<file path="config.mk">
export PLATFORM = ihp-sg13g2
export DESIGN_NAME = fpu_share_arb
export DESIGN_NICKNAME = d
export VERILOG_FILES = /design/src/rtl/fpu_share_arb_pkg.sv /design/src/rtl/fpu_share_arb_rr_pick.sv /design/src/rtl/fpu_share_arb.sv
export SDC_FILE = /design/constraint.sdc
export NUM_CORES = 1
export LEC_CHECK = 0
export BUFFER_PORTS_ARGS = -buffer_cell sg13g2_buf_2
export CORE_ASPECT_RATIO = 0.8
export CORE_MARGIN = 18
export CORE_UTILIZATION = 30
export DETAILED_ROUTE_END_ITERATION = 16
export PLACE_DENSITY = 0.61
export RECOVER_POWER = 100
export SYNTH_ARGS = -nofsm -noshare
export SYNTH_HDL_FRONTEND = slang
export SYNTH_SLANG_ARGS = --single-unit
export TNS_END_PERCENT = 10
</file>
<file path="constraint.sdc">
create_clock -name clk -period 1.75 [get_ports clk]
set_input_delay 0.2625 -clock clk [delete_from_list [all_inputs] [get_ports clk]]
set_output_delay 0.2625 -clock clk [all_outputs]
set_load 0.1 [all_outputs]
</file>
<file path="src/rtl/fpu_share_arb_pkg.sv">
// Shared types and constants for the FPU sharing arbiter.
// State encoding and default sizing.
package fpu_share_arb_pkg;

  localparam int N_REQ_DEF   = 4;
  localparam int FPU_LAT_DEF = 4;
  localparam int FLT_W       = 32;
  localparam int OP_W        = 8;
  localparam int CNT_W       = 16;

  typedef enum logic [1:0] {
    IDLE = 2'd0,
    WAIT = 2'd1,
    RESP = 2'd2
  } state_t;

endpackage

</file>
<file path="src/rtl/fpu_share_arb_rr_pick.sv">
// Round-robin search: first set request at or above
// the pointer, wrapping from the top index back to 0.
module fpu_share_arb_rr_pick #(
  parameter int N  = 4,
  parameter int IW = 2
) (
  input  logic [N-1:0]  i_req,
  input  logic [IW-1:0] i_ptr,
  output logic [IW-1:0] o_idx,
  output logic          o_any
);

  logic [IW-1:0] w_j;

  // Scan downward in distance so the nearest hit wins.
  always_comb begin
    o_idx = '0;
    o_any = 1'b0;
    w_j   = '0;
    for (int k = N - 1; k >= 0; k--) begin
      w_j = IW'((int'(i_ptr) + k) % N);
      if (i_req[w_j]) begin
        o_idx = w_j;
        o_any = 1'b1;
      end
    end
  end

endmodule

</file>
<file path="src/rtl/fpu_share_arb.sv">
// Arbitrates N requesters onto one fixed-latency FPU,
// holds each result until its owner accepts it.
module fpu_share_arb
  import fpu_share_arb_pkg::*;
#(
  parameter int N_REQ   = N_REQ_DEF,
  parameter int FPU_LAT = FPU_LAT_DEF
) (
  input  logic                   clk,
  input  logic                   rst_n,
  input  logic [N_REQ-1:0]       req_valid,
  output logic [N_REQ-1:0]       req_ready,
  input  logic [N_REQ*FLT_W-1:0] req_a,
  input  logic [N_REQ*FLT_W-1:0] req_b,
  input  logic [N_REQ*OP_W-1:0]  req_op,
  output logic [FLT_W-1:0]       fpu_a,
  output logic [FLT_W-1:0]       fpu_b,
  output logic [OP_W-1:0]        fpu_op,
  input  logic [FLT_W-1:0]       fpu_result,
  output logic [N_REQ-1:0]       rsp_valid,
  input  logic [N_REQ-1:0]       rsp_ready,
  output logic [FLT_W-1:0]       rsp_data,
  output logic                   busy,
  output logic [CNT_W-1:0]       op_count
);

  localparam int IW = (N_REQ > 1) ? $clog2(N_REQ) : 1;
  localparam logic [3:0] LAT_LAST = 4'(FPU_LAT - 1);

  state_t             r_state;
  logic [IW-1:0]      r_owner;
  logic [IW-1:0]      r_rr_ptr;
  logic [3:0]         r_lat_cnt;
  logic [FLT_W-1:0]   r_fpu_a;
  logic [FLT_W-1:0]   r_fpu_b;
  logic [OP_W-1:0]    r_fpu_op;
  logic [FLT_W-1:0]   r_rsp_data;
  logic [N_REQ-1:0]   r_rsp_valid;
  logic [CNT_W-1:0]   r_op_count;

  logic [IW-1:0]      w_grant;
  logic               w_any;
  logic               w_accept;
  logic [IW-1:0]      w_next_ptr;

  fpu_share_arb_rr_pick #(
    .N  (N_REQ),
    .IW (IW)
  ) u_rr_pick (
    .i_req (req_valid),
    .i_ptr (r_rr_ptr),
    .o_idx (w_grant),
    .o_any (w_any)
  );

  assign w_accept   = (r_state == IDLE) && w_any;
  assign w_next_ptr = (w_grant == IW'(N_REQ - 1))
                    ? '0 : w_grant + 1'b1;

  assign req_ready = w_accept ? (N_REQ'(1) << w_grant) : '0;
  assign fpu_a     = r_fpu_a;
  assign fpu_b     = r_fpu_b;
  assign fpu_op    = r_fpu_op;
  assign rsp_valid = r_rsp_valid;
  assign rsp_data  = r_rsp_data;
  assign busy      = (r_state != IDLE);
  assign op_count  = r_op_count;

  // Controller: accept, count out the FPU latency, hold result.
  always_ff @(posedge clk or negedge rst_n) begin
    if (!rst_n) begin
      r_state     <= IDLE;
      r_owner     <= '0;
      r_rr_ptr    <= '0;
      r_lat_cnt   <= '0;
      r_fpu_a     <= '0;
      r_fpu_b     <= '0;
      r_fpu_op    <= '0;
      r_rsp_data  <= '0;
      r_rsp_valid <= '0;
      r_op_count  <= '0;
    end else begin
      unique case (r_state)
        IDLE: begin
          if (w_accept) begin
            r_owner   <= w_grant;
            r_fpu_a   <= req_a[FLT_W*int'(w_grant) +: FLT_W];
            r_fpu_b   <= req_b[FLT_W*int'(w_grant) +: FLT_W];
            r_fpu_op  <= req_op[OP_W*int'(w_grant) +: OP_W];
            r_rr_ptr  <= w_next_ptr;
            r_lat_cnt <= '0;
            r_state   <= WAIT;
          end
        end
        WAIT: begin
          r_lat_cnt <= r_lat_cnt + 4'd1;
          if (r_lat_cnt == LAT_LAST) begin
            r_rsp_data  <= fpu_result;
            r_rsp_valid <= N_REQ'(1) << r_owner;
            r_state     <= RESP;
          end
        end
        RESP: begin
          if (rsp_ready[r_owner]) begin
            r_rsp_valid <= '0;
            r_op_count  <= r_op_count + 1'b1;
            r_state     <= IDLE;
          end
        end
        default: r_state <= IDLE;
      endcase
    end
  end

endmodule

</file>
* After elaboration in Yosys (flattened, before gate mapping)
Index checks and enable logic that the tools add are counted.
Storage, ports and cells: register bits 134, input bits 330
Cells by class: shift-type cells 5, equality and inequality tests 7, add/sub/neg operators 6, multiplexer cells 29, reduce and logical (&&, ||, !) cells 11, order comparisons 5
Operator list (count):
- 128-bit by 8-bit variable part select with 32-bit output | 2
- 32-bit by 6-bit variable part select with 8-bit output | 1
- 16-bit by 1-bit adder with 16-bit output, second input constant | 1
- 2-bit two-way mux | 8
- 4-bit two-way mux | 4
- 4-bit one-hot mux with 2 select lines | 2
- 2-bit by 3-bit < comparator with 1-bit output, second input constant | 5
- 1-bit binary-select mux with 2-bit select | 5
- 1-bit two-way mux | 9
- 2-bit AND reduction | 4
- 1-bit by 2-bit << shifter with 4-bit output, first input constant | 2
- 2-bit inequality test, second input constant | 3
- 2-bit one-hot mux with 3 select lines | 1
- 3-bit AND reduction | 2
- 2-bit nonzero test | 3
- 2-bit by 1-bit adder with 2-bit output, second input constant | 2
- 2-bit adder, second input constant | 2
- 4-bit by 1-bit adder with 4-bit output, second input constant | 1
- 2-bit equality test, second input constant | 2
- 4-bit by 2-bit equality test with 1-bit output, second input constant | 1
- 2-bit by 1-bit equality test with 1-bit output, second input constant | 1
- 2-bit logical NOT | 1
- 1-bit logical AND | 1

* Longest topological paths before layout
Gate-level depths: netlist of the first run.
word-level depth 10, mapped depth 9, gate-level depth less buffers 5

* Modules after synthesis
Synthesis of the first run repeated with hierarchy kept, for this count alone.
Unflattened totals: cell total of the unflattened synthesis 471, area total of the unflattened synthesis 13007.4 µm²
Modules (own cells, without submodules):
- fpu_share_arb | seq. area each 6564.5 µm², times used 1, cells an instance 458, area an instance 12873.1 µm²
- fpu_share_arb_rr_pick | seq. area each 0.0 µm², times used 1, cells an instance 13, area an instance 134.3 µm²

* Worst setup path before layout of the first run
No wires, ideal clock.
path kind register -> output, from reg r_state[1], to out req_ready[1], path slack -418 ps, arrival time 1905 ps, data required time 1487 ps, cell stages (with the launch flop) 7, cell sequence dfrbpq_1 > buf_4 > or2_1 > or2_1 > buf_1 > buf_1 > nor3_1
On the way: longest elaborated chain between the ends 3
Ends and longest elaborated chain:
- from (decl) | RTL line fpu_share_arb.sv:30 | state_t r_state;
- from (signal assigned) | RTL line fpu_share_arb.sv:72 | r_state <= IDLE;
- from (signal assigned) | RTL line fpu_share_arb.sv:92 | r_state <= WAIT;
- from (signal assigned) | RTL line fpu_share_arb.sv:100 | r_state <= RESP;
- 2-bit logical NOT | RTL line fpu_share_arb.sv:56 | assign w_accept = (r_state == IDLE) && w_any;
- 1-bit logical AND | RTL line fpu_share_arb.sv:56
- 4-bit two-way mux | RTL line fpu_share_arb.sv:60 | assign req_ready = w_accept ? (N_REQ'(1) << w_grant) : '0;
- to (decl) | RTL line fpu_share_arb.sv:12 | output logic [N_REQ-1:0] req_ready,
No other way between the ends.

* Worst setup path after layout of the first run
from reg r_rr_ptr[1], to out req_ready[1]
On the way: longest elaborated chain between the ends 9, elaborated cells between the ends (all ways) 22, those cells by class add/sub (3); shift (1); mux (17); reduce/logical (1)
Ends and longest elaborated chain:
- from (decl) | RTL line fpu_share_arb.sv:32 | logic [IW-1:0] r_rr_ptr;
- from (signal assigned) | RTL line fpu_share_arb.sv:90 | r_rr_ptr <= w_next_ptr;
- 2-bit adder | RTL line fpu_share_arb_rr_pick.sv:21 | w_j = IW'((int'(i_ptr) + k) % N);
- 1-bit binary-select mux with 2-bit select | RTL line fpu_share_arb_rr_pick.sv:22 | if (i_req[w_j]) begin
- 1-bit two-way mux (implied by the code) | RTL line fpu_share_arb_rr_pick.sv:22
- 2-bit two-way mux / 1-bit two-way mux (equally long branches) (4 in series) | RTL line fpu_share_arb_rr_pick.sv:22
- 1-bit by 2-bit << shifter with 4-bit output / 1-bit logical AND (equally long branches) | RTL line fpu_share_arb.sv:60, fpu_share_arb.sv:56
- 4-bit two-way mux (*) | RTL line fpu_share_arb.sv:60
Every way passes the cells marked *; elsewhere a longest branch is shown, timed or not. The select of a mux whose other input is x is not followed.

==> results of run 1 <==
## flip-flops by register name, indices dropped and copies added (netlist names)
name and count:
op_count 16, fpu_b 32, r_rr_ptr 2, r_state 2
fpu_op 8, fpu_a 32, r_lat_cnt 4, r_owner 2
rsp_data 32, rsp_valid 4
## how the worst min path moves through the flow
stage                    from  slack [ns]      endpoint  depth (start not counted)
5_1_grt        fpu_result[23]       0.004  rsp_data[23]                          2
6_report       fpu_result[23]        0.08  rsp_data[23]                          2
4_1_cts        fpu_result[18]        0.06  rsp_data[18]                          2
3_5_place_dp     op_count[15]        0.27  op_count[15]                          1
2_1_floorplan    r_lat_cnt[3]        0.27  r_lat_cnt[3]                          1
3_3_place_gp     op_count[15]        0.27  op_count[15]                          1
## stage by stage
stage / setup slack, ns / area [um2]
finish: 0.114 / 19700
global route: 0.00428 / 19700
CTS: -0.00366 / 20000
detailed placement: 0.0644 / 18400
global placement: 0.121 / 18400
floorplan: -0.418 / 13600
## routing by layer
layer / track usage, % / wire (um)
Metal2: 23.0 / 24000
Metal3: 15.9 / 21500
Metal4: 0 / 947
Metal5: 0 / 0
## cell type report
type                    instances  area (um2)
clock inverters                 6        32.7
clock buffers                  49        1500
flip-flops and latches        134        6570
fillers                      2802       25200
repair buffers                619        5380
multi-input cells             567        6160
inverters                       7        38.1
## kinds of logic (layout without fill, tap and decap cells)
family                 Yosys count  after routing
AO/OA/AOI/OAI                  235            235
multiplexers                    34             34
XOR/XNOR                        17             17
AND/OR/NAND/NOR                281            281
buffers and inverters           90            681
flip-flops                     134            134
## what timing repair did
item | 4_1_cts | 5_1_grt
setup endpoints to repair | 3 | 4
resized for setup | 3 | 3
pin swaps | 0 | 3
setup buffers | 0 | 5
## report_power, final
| part | total, mW | internal (mW) | switching (mW) |
|---|---|---|---|
| sequential | 6.50 | 6.02 | 0.482 |
| combinational | 9.13 | 2.30 | 6.83 |
| clock | 3.88 | 2.72 | 1.16 |
| total | 19.5 | 11.0 | 8.48 |
## cells in the mapped netlist (3+ instances only)
library cell | n | area, um2
a21o_1 | 5 | 63.5
a221oi_1 | 73 | 1060
a22oi_1 | 146 | 1580
and2_1 | 149 | 1350
and4_1 | 5 | 72.6
buf_1 | 33 | 240
buf_2 | 29 | 263
buf_4 | 17 | 247
buf_8 | 4 | 94.3
dfrbpq_1 | 134 | 6560
inv_1 | 7 | 38.1
mux2_1 | 33 | 599
nand2_1 | 15 | 109
nand2b_1 | 3 | 27.2
nand3_1 | 8 | 72.6
nand4_1 | 4 | 43.5
nor2_1 | 80 | 581
nor2b_1 | 3 | 27.2
nor3_1 | 4 | 36.3
o21ai_1 | 10 | 90.7
xnor2_1 | 10 | 145
xor2_1 | 7 | 102
## critical path, stage by stage (launching register included)
cell      delay (ns)
dfrbpq_1        0.20
nand2_1         0.06
a21o_1          0.12
nand3_1         0.14
buf_1           0.16
nor3_2          0.18
buf_16          0.14
==> key figures, run 1 <==
Run status
  • Outcome: complete, but fails checks
  • Failing checks: max-fanout violations

Final layout
  • Final Core Density: 43.8%
  • Number of diodes: 0
  • Commonest non-fill, non-tap cell in the layout: buf_2
  • Layout cell share with drive strength beyond 1: 30.2%
  • Total Nets Final: 1708
  • Fin cells: 1382
  • Area Growth Syn to Fin: 44.9%
  • Most frequent cells in the layout: buf_2 (345), buf_1 (259), and2_1 (151), a22oi_1 (146), dfrbpq_1 (133)

Floorplanning
  • Die ar.: 62000 um2
  • Core Area: 44900 um2
  • TAP cells: 0
  • Initial Utilization: 30.3%
  • Ports: 459
  • Rows: 50
  • Die Wd: 274 um
  • Die Ht: 226 um

Clocking
  • Clock Path Buffers: 3
  • Root Driver: buf_8
  • # hold bufs at CTS: 0
  • CTS tree: done
  • CTS Buf Count: 49
  • Worst-Skew Late Latency: 0.38 ns
  • H-tree depth: 5
  • Reg clk slew, reported paths: 0.03 ns
  • Clock sink total: 134

Timing
  • Final hold slack: 0.0782 ns
  • Fmax: 611 MHz
  • Max-fanout violation count: 1
  • Final Slew Violations: 0
  • Worst clock skew: 0.0181 ns
  • Final Hold Viols: 0
  • Unrepaired setup endpoints after global routing: no
  • Final period utilization: 93.5%
  • Worst-Margin Slew: 0.470 ns
  • Min cycle time layout: 1.64 ns
  • Final setup viols: 0
  • Max-slew headroom: 81.3%
  • Setup TNS Final: 0 ns

Global routing
  • Initial antenna violation count: 0
  • Largest net degree at the start of global routing: 17
  • GRT Total Usage: 9.51%
  • Gr ovfl total: 0
  • First-pass GRT wire length: 67300 um
  • Vias in the first global route: 8814

Setup path
  • Critical path class: reg -> out
  • Worst EP arrival: 1.37 ns
  • FF-to-FF End: fpu_b[15]
  • Reg2Reg Launch Point: r_rr_ptr[1]
  • Worst reg2reg path depth: 9
  • Worst Setup Start Kind: flip-flop
  • CP Capture Point: req_ready[1]
  • Crit end category: output pin
  • Max Fanout on Critical Path: 5
  • Reg2reg setup slack: 0.19 ns
  • Worst Setup SP: r_rr_ptr[1]
  • Crit path required time: 1.49 ns

Worst hold path
  • Worst hold path class: in -> reg

Logic synthesis
  • Unique masters post-synth: 31
  • Post-synthesis xor/xnor area fraction: 1.82%
  • Syn Inst Count: 791
  • Largest family of logic cells by synthesized area: compound AO/OA/AOI/OAI gates
  • Compound-Gate Fraction of Synth Area: 20.7%
  • Register area share after synthesis: 48.3%
  • Syn. warnings: 1
  • Syn Std Cell Area: 13600 um2
  • Mux cell area share after synthesis: 4.69%
  • Synth Register Bits: 134
  • Syn Area/Cell: 17.2 um2
  • Synth Flop Type: dfrbpq_1
  • Synthesized net count: 1121
  • Simple-Gate Fraction of Synth Area: 18.0%

Pwr
  • Leakage: 1710 nW
  • Overall Power: 19.5 mW
  • VDD IR max: 21.7 mV
  • Power Density: 991 nW/um2

Detailed routing
  • Vias: 8279
  • Drc violations: 0
  • Iteration-0 DRC Markers: 413
  • Drt wl/cell: 33.6 um
  • Final wirelength: 46500 um
  • 1st-pass router iterations: 5
  • Post-DRT Antenna Nets: 0
  • Vias per Instance: 5.99

Place
  • Detail Placement HPWL: 38800 um
  • Placed Cells: 1322
  • Port bufs: 458
  • Placer Congestion: 0.658

Job
  • Max-Cap Viols: 0
(Power assumes the default switching activity.)
==> inputs of run 2 (changes only) <==
RECOVER_POWER = 50   (was 100)
==> run 2 against run 1 <==
The run still ends with max-fanout violations unresolved. Fmax grew 0.35%. Global-route usage stayed put. Count of clock-buffer cells in the layout did not move. Critical endpoint unchanged.
==> key figures, run 2 (synthesis gave the netlist of run 1 again) <==
Floorplanning
  • Die ar.: 62000 um2
  • Core Area: 44900 um2
  • Die Ht: 226 um
  • Initial Utilization: 30.3%
  • Ports: 459
  • Rows: 50
  • TAP cells: 0
  • Die Wd: 274 um

Setup path
  • Max Fanout on Critical Path: 5
  • Delay-heaviest family, CP: simple AND/OR/NAND/NOR gates
  • CP max-delay cell: dfrbpq_1
  • Crit path largest cell delay: 0.20 ns
  • Crit-path cells: nand2_1 -> a21o_1 -> nand3_1 -> buf_1 -> nor3_2 -> buf_16
  • Worst EP arrival: 1.37 ns
  • Crit end category: output pin
  • Crit path depth: 6
  • Critical path class: reg -> out
  • Crit path required time: 1.49 ns
  • Buffer and inverter count on the worst path: 2
  • Worst Setup Start Kind: flip-flop
  • Worst reg2reg path depth: 9

Place
  • Detail Placement HPWL: 38800 um
  • Placer Congestion: 0.658
  • Placed Cells: 1322
  • Port bufs: 458

Detailed routing
  • Drt wl/cell: 33.6 um
  • Drc violations: 0
  • Final wirelength: 46400 um
  • 1st-pass router iterations: 4
  • Vias: 8274
  • Post-DRT Antenna Nets: 0
  • Vias per Instance: 5.99
  • Iteration-0 DRC Markers: 461

Clocking
  • Clock sink total: 134
  • Reg clk slew, reported paths: 0.03 ns
  • CTS tree: done
  • Root Driver: buf_8
  • # hold bufs at CTS: 0
  • Worst-Skew Late Latency: 0.37 ns
  • CTS Buf Count: 49
  • Clock Path Buffers: 3
  • H-tree depth: 5

Pwr
  • Power Density: 992 nW/um2
  • Clock network fraction of design power: 19.7%
  • Overall Power: 19.7 mW
  • Leakage: 1710 nW
  • Psw: 8.50 mW
  • Switching part of the total: 43.1%
  • Comb power frac: 47.3%
  • VDD IR max: 21.3 mV
  • Int Pwr: 11.2 mW
  • Sequential fraction of design power: 33.0%

Final layout
  • Total Nets Final: 1708
  • Number of diodes: 0
  • Layout cell share with drive strength beyond 1: 36.3%
  • Commonest non-fill, non-tap cell in the layout: buf_2
  • Most frequent cells in the layout: buf_2 (426), buf_1 (176), and2_1 (150), a22oi_1 (146), dfrbpq_1 (133)
  • Area Growth Syn to Fin: 46.3%
  • Fin cells: 1382

Run status
  • Outcome: complete, but fails checks
  • Failing checks: max-fanout violations

Timing
  • Worst-Margin Slew: 0.469 ns
  • Max-slew headroom: 81.3%
  • Fmax: 614 MHz
  • Worst clock skew: 0.0168 ns
  • Final period utilization: 93.1%
  • Final Slew Violations: 0
  • Max-fanout violation count: 1
  • Min cycle time layout: 1.63 ns
  • Final setup viols: 0
  • Unrepaired setup endpoints after global routing: no
  • Final Hold Viols: 0

Job
  • Max-Cap Viols: 0

Global routing
  • Initial antenna violation count: 0
  • Largest net degree at the start of global routing: 17
  • Vias in the first global route: 8814
  • First-pass GRT wire length: 67300 um
  • GRT Total Usage: 9.51%
  • Gr ovfl total: 0

Worst hold path
  • Worst hold path class: in -> reg
  • Worst hold stages: 2
run 2: cell count changes in the layout (fill, tap and decap cells not counted):
cell,change
and2_1,-1
and2_2,+1
buf_2,+81
buf_1,-83
buf_4,+1
buf_16,+1
run 2: worst register-to-register path: stages (launching register included):
cell and delay, ns:
dfrbpq_1 0.20, nand2b_1 0.09, nand3_1 0.06, buf_2 0.12, buf_1 0.20, buf_1 0.18
buf_1 0.17, and2_1 0.13, a22oi_1 0.07, a221oi_1 0.18
run 2: final timing paths:
kind                                start           end  slack (ns)
min                        fpu_result[21]  rsp_data[21]        0.08
min in group asynchronous           rst_n  rsp_data[20]        0.18
max in group asynchronous           rst_n      fpu_a[2]        0.77
min reg2reg                  op_count[15]  op_count[15]        0.28
max reg2reg                   r_rr_ptr[1]     fpu_b[15]        0.20
max                           r_rr_ptr[1]  req_ready[1]        0.12
run 2: layout make-up:
cell class              count  area, um2
fillers                  2765      25000
flip-flops and latches    134       6570
multi-input cells         567       6170
repair buffers            619       5580
clock buffers              49       1500
inverters                   7       38.1
clock inverters             6       32.7
run 2: repair_timing:
item,4_1_cts,5_1_grt
gates resized for setup,3,3
setup buffers,0,5
gates cloned,0,0
setup endpoints to repair,3,4
pin swaps,0,3
run 2: per-layer routing:
metal   global-route usage (%)  vias to the layer above  routed length (um)
Metal5                       0                        -                   0
Metal4                       0                        0                 812
Metal3                    15.9                      134               21500
Metal2                    23.0                     3921               24100
Metal1                       -                     4219                   -
run 2: power by group through the flow:
stage	clock, mW	combinational (mW)	sequential [mW]
finish	3.88	9.33	6.51
global route	4.11	9.83	6.61
CTS	3.95	9.45	6.52
detailed placement	0	9.42	6.54
global placement	0	9.38	6.52
floorplan	0	2.83	10.6
run 2: through the flow:
stage	hold WS [ns]	setup WS [ns]	setup TNS (ns)	utilization [%]	instance area (um2)
6_report	0.0786	0.120	0	44.3	19900
5_1_grt	0.00364	0.00759	0	44.3	19900
4_1_cts	0.0608	-0.00366	-0.00366	44.5	20000
3_5_place_dp	0.273	0.0644	0	41.0	18400
3_3_place_gp	0.269	0.121	0	41.0	18400
2_1_floorplan	0.270	-0.418	-0.844	-	13600
==> inputs of run 3 (changes only) <==
clock period = 1.52 ns   (was 1.75 ns; I/O delays follow)
==> run 3 against run 2 <==
The flow finishes with violations (max-fanout violations, negative setup slack). Global-route usage barely moved. Wire length rose by 0.11%. Clock power rose by 15%. Total power rose by 16%. Critical endpoint is now req_ready[2]. Highest routed layer is now Metal5.
==> key figures, run 3 (synthesis gave the netlist of run 1 again) <==
Run status
  • Outcome: complete, but fails checks
  • Failing checks: max-fanout violations, negative setup slack

Global routing
  • Vias in the first global route: 8942
  • GRT Total Usage: 9.54%
  • Gr ovfl total: 0
  • First-pass GRT wire length: 67800 um
  • Initial antenna violation count: 0
  • Largest net degree at the start of global routing: 17

Detailed routing
  • Drc violations: 0
  • 1st-pass router iterations: 6
  • Iteration-0 DRC Markers: 419
  • Routed length on Metal2: 24100 um
  • Final wirelength: 46500 um
  • Drt wl/cell: 33.2 um
  • Metal3 Routed Length: 21600 um
  • Vias per Instance: 5.94
  • Metal4 wire len: 856 um
  • Vias: 8324
  • Post-DRT Antenna Nets: 0

Place
  • Detail Placement HPWL: 38500 um
  • Port bufs: 458
  • Pre-CTS WS: -0.0242 ns
  • Dpl cell area: 18600 um2
  • Placer Congestion: 0.656
  • Placed Cells: 1336

Floorplanning
  • Die ar.: 62000 um2
  • Initial Utilization: 30.3%
  • Die Ht: 226 um
  • Rows: 50
  • Core Area: 44900 um2
  • TAP cells: 0
  • Ports: 459
  • Die Wd: 274 um

Pwr
  • Power Density: 1130 nW/um2
  • VDD IR max: 26.0 mV
  • Leakage: 1690 nW

Clocking
  • Root Driver: buf_8
  • Reg clk slew, reported paths: 0.03 ns
  • H-tree depth: 5
  • Clock Path Buffers: 3
  • Clock sink total: 134
  • Worst-Skew Late Latency: 0.36 ns
  • CTS Buf Count: 49
  • CTS tree: done

Final layout
  • Area Growth Syn to Fin: 48.7%
  • Most frequent cells in the layout: buf_2 (435), buf_1 (176), and2_1 (148), a22oi_1 (146), dfrbpq_1 (132)
  • Fin cells: 1402
  • # fillers: 2755
  • Final Core Density: 45.0%
  • Commonest non-fill, non-tap cell in the layout: buf_2
  • Post-route cell area: 20200 um2
  • Number of diodes: 0
  • Total Nets Final: 1728
  • Layout cell share with drive strength beyond 1: 37.7%

Timing
  • Worst clock skew: 0.00705 ns
  • Final period utilization: 102%
  • Final setup viols: 3
  • Worst-Margin Slew: 0.453 ns
  • Unrepaired setup endpoints after global routing: yes
  • Max-slew headroom: 81.9%
  • Final Hold Viols: 0
  • Setup ws final: -0.0333 ns
  • Max-fanout violation count: 1
  • Setup TNS Final: -0.0534 ns
  • Final Slew Violations: 0
  • Fmax: 644 MHz
  • Min cycle time layout: 1.55 ns

Worst hold path
  • Worst hold path class: in -> reg
  • Hold wc startpoint: fpu_result[6]
  • Worst hold stages: 2
  • Worst hold endpoint: rsp_data[6]

Setup path
  • Max Fanout on Critical Path: 3
  • Reg2Reg Launch Point: r_rr_ptr[0]
  • FF-to-FF End: fpu_b[10]
  • Worst Setup Start Kind: flip-flop
  • Worst reg2reg path depth: 10
  • Crit path required time: 1.29 ns
  • Worst EP arrival: 1.33 ns
  • Crit end category: output pin
  • Critical path class: reg -> out
  • Reg2reg setup slack: 0 ns

Job
  • Max-Cap Viols: 0
## run 3: layout make-up
type                            instances  area (um2)  share of cell area, %
Sequential cell                       134        6570                   32.5
Timing Repair Buffer                  639        5890                   29.1
Inverter                                7        39.9                  0.198
Multi-Input combinational cell        567        6170                   30.6
Clock buffer                           49        1500                   7.44
Clock inverter                          6        32.7                  0.162
## run 3: per-layer routing
| layer | vias to the layer above | GRT usage [%] | part of all wire (%) |
|---|---|---|---|
| Metal1 | 4253 | - | - |
| Metal2 | 3941 | 22.6 | 52 |
| Metal3 | 126 | 16.2 | 46 |
| Metal4 | 4 | 0.0489 | 1.8 |
| Metal5 | - | 0 | 0.019 |
## run 3: worst max path at each step
stage / from / to / slack [ns] / cells past startpoint
finish: r_rr_ptr[0] / req_ready[2] / -0.03 / 8
global placement: req_valid[1] / fpu_b[29] / 0.03 / 9
CTS: r_rr_ptr[1] / req_ready[2] / -0.06 / 8
detailed placement: req_valid[2] / fpu_b[10] / -0.02 / 8
floorplan: r_state[1] / req_ready[1] / -0.07 / 6
global route: r_rr_ptr[1] / req_ready[2] / -0.12 / 8
## run 3: per-stage QoR
| stage | power, mW | hold slack [ns] |
|---|---|---|
| 2_1_floorplan | 15.4 | 0.270 |
| 3_3_place_gp | 18.4 | 0.270 |
| 3_5_place_dp | 18.5 | 0.272 |
| 4_1_cts | 23.2 | 0.00915 |
| 5_1_grt | 23.9 | 0.0125 |
| 6_report | 22.9 | 0.0528 |
## run 3: critical path: stages (launching register included)
cell and delay [ns]:
dfrbpq_2 0.20, inv_2 0.04, a221oi_1 0.20, buf_1 0.11, nand2b_1 0.08, nor2_2 0.05, buf_8 0.08, and2_2 0.10
buf_16 0.09
## run 3: repair_timing
item / in CTS / in global routing
hold endpoints to repair: 0 / 0
hold buffers: 0 / 0
resized for setup: 15 / 5
setup endpoints to repair: 4 / 41
setup buffers: 9 / 3
pin swaps: 10 / 5
## run 3: power by group
part | switching [mW] | internal [mW] | total [mW]
sequential | 0.561 | 6.93 | 7.49
combinational | 7.91 | 3.05 | 11.0
clock | 1.35 | 3.13 | 4.48
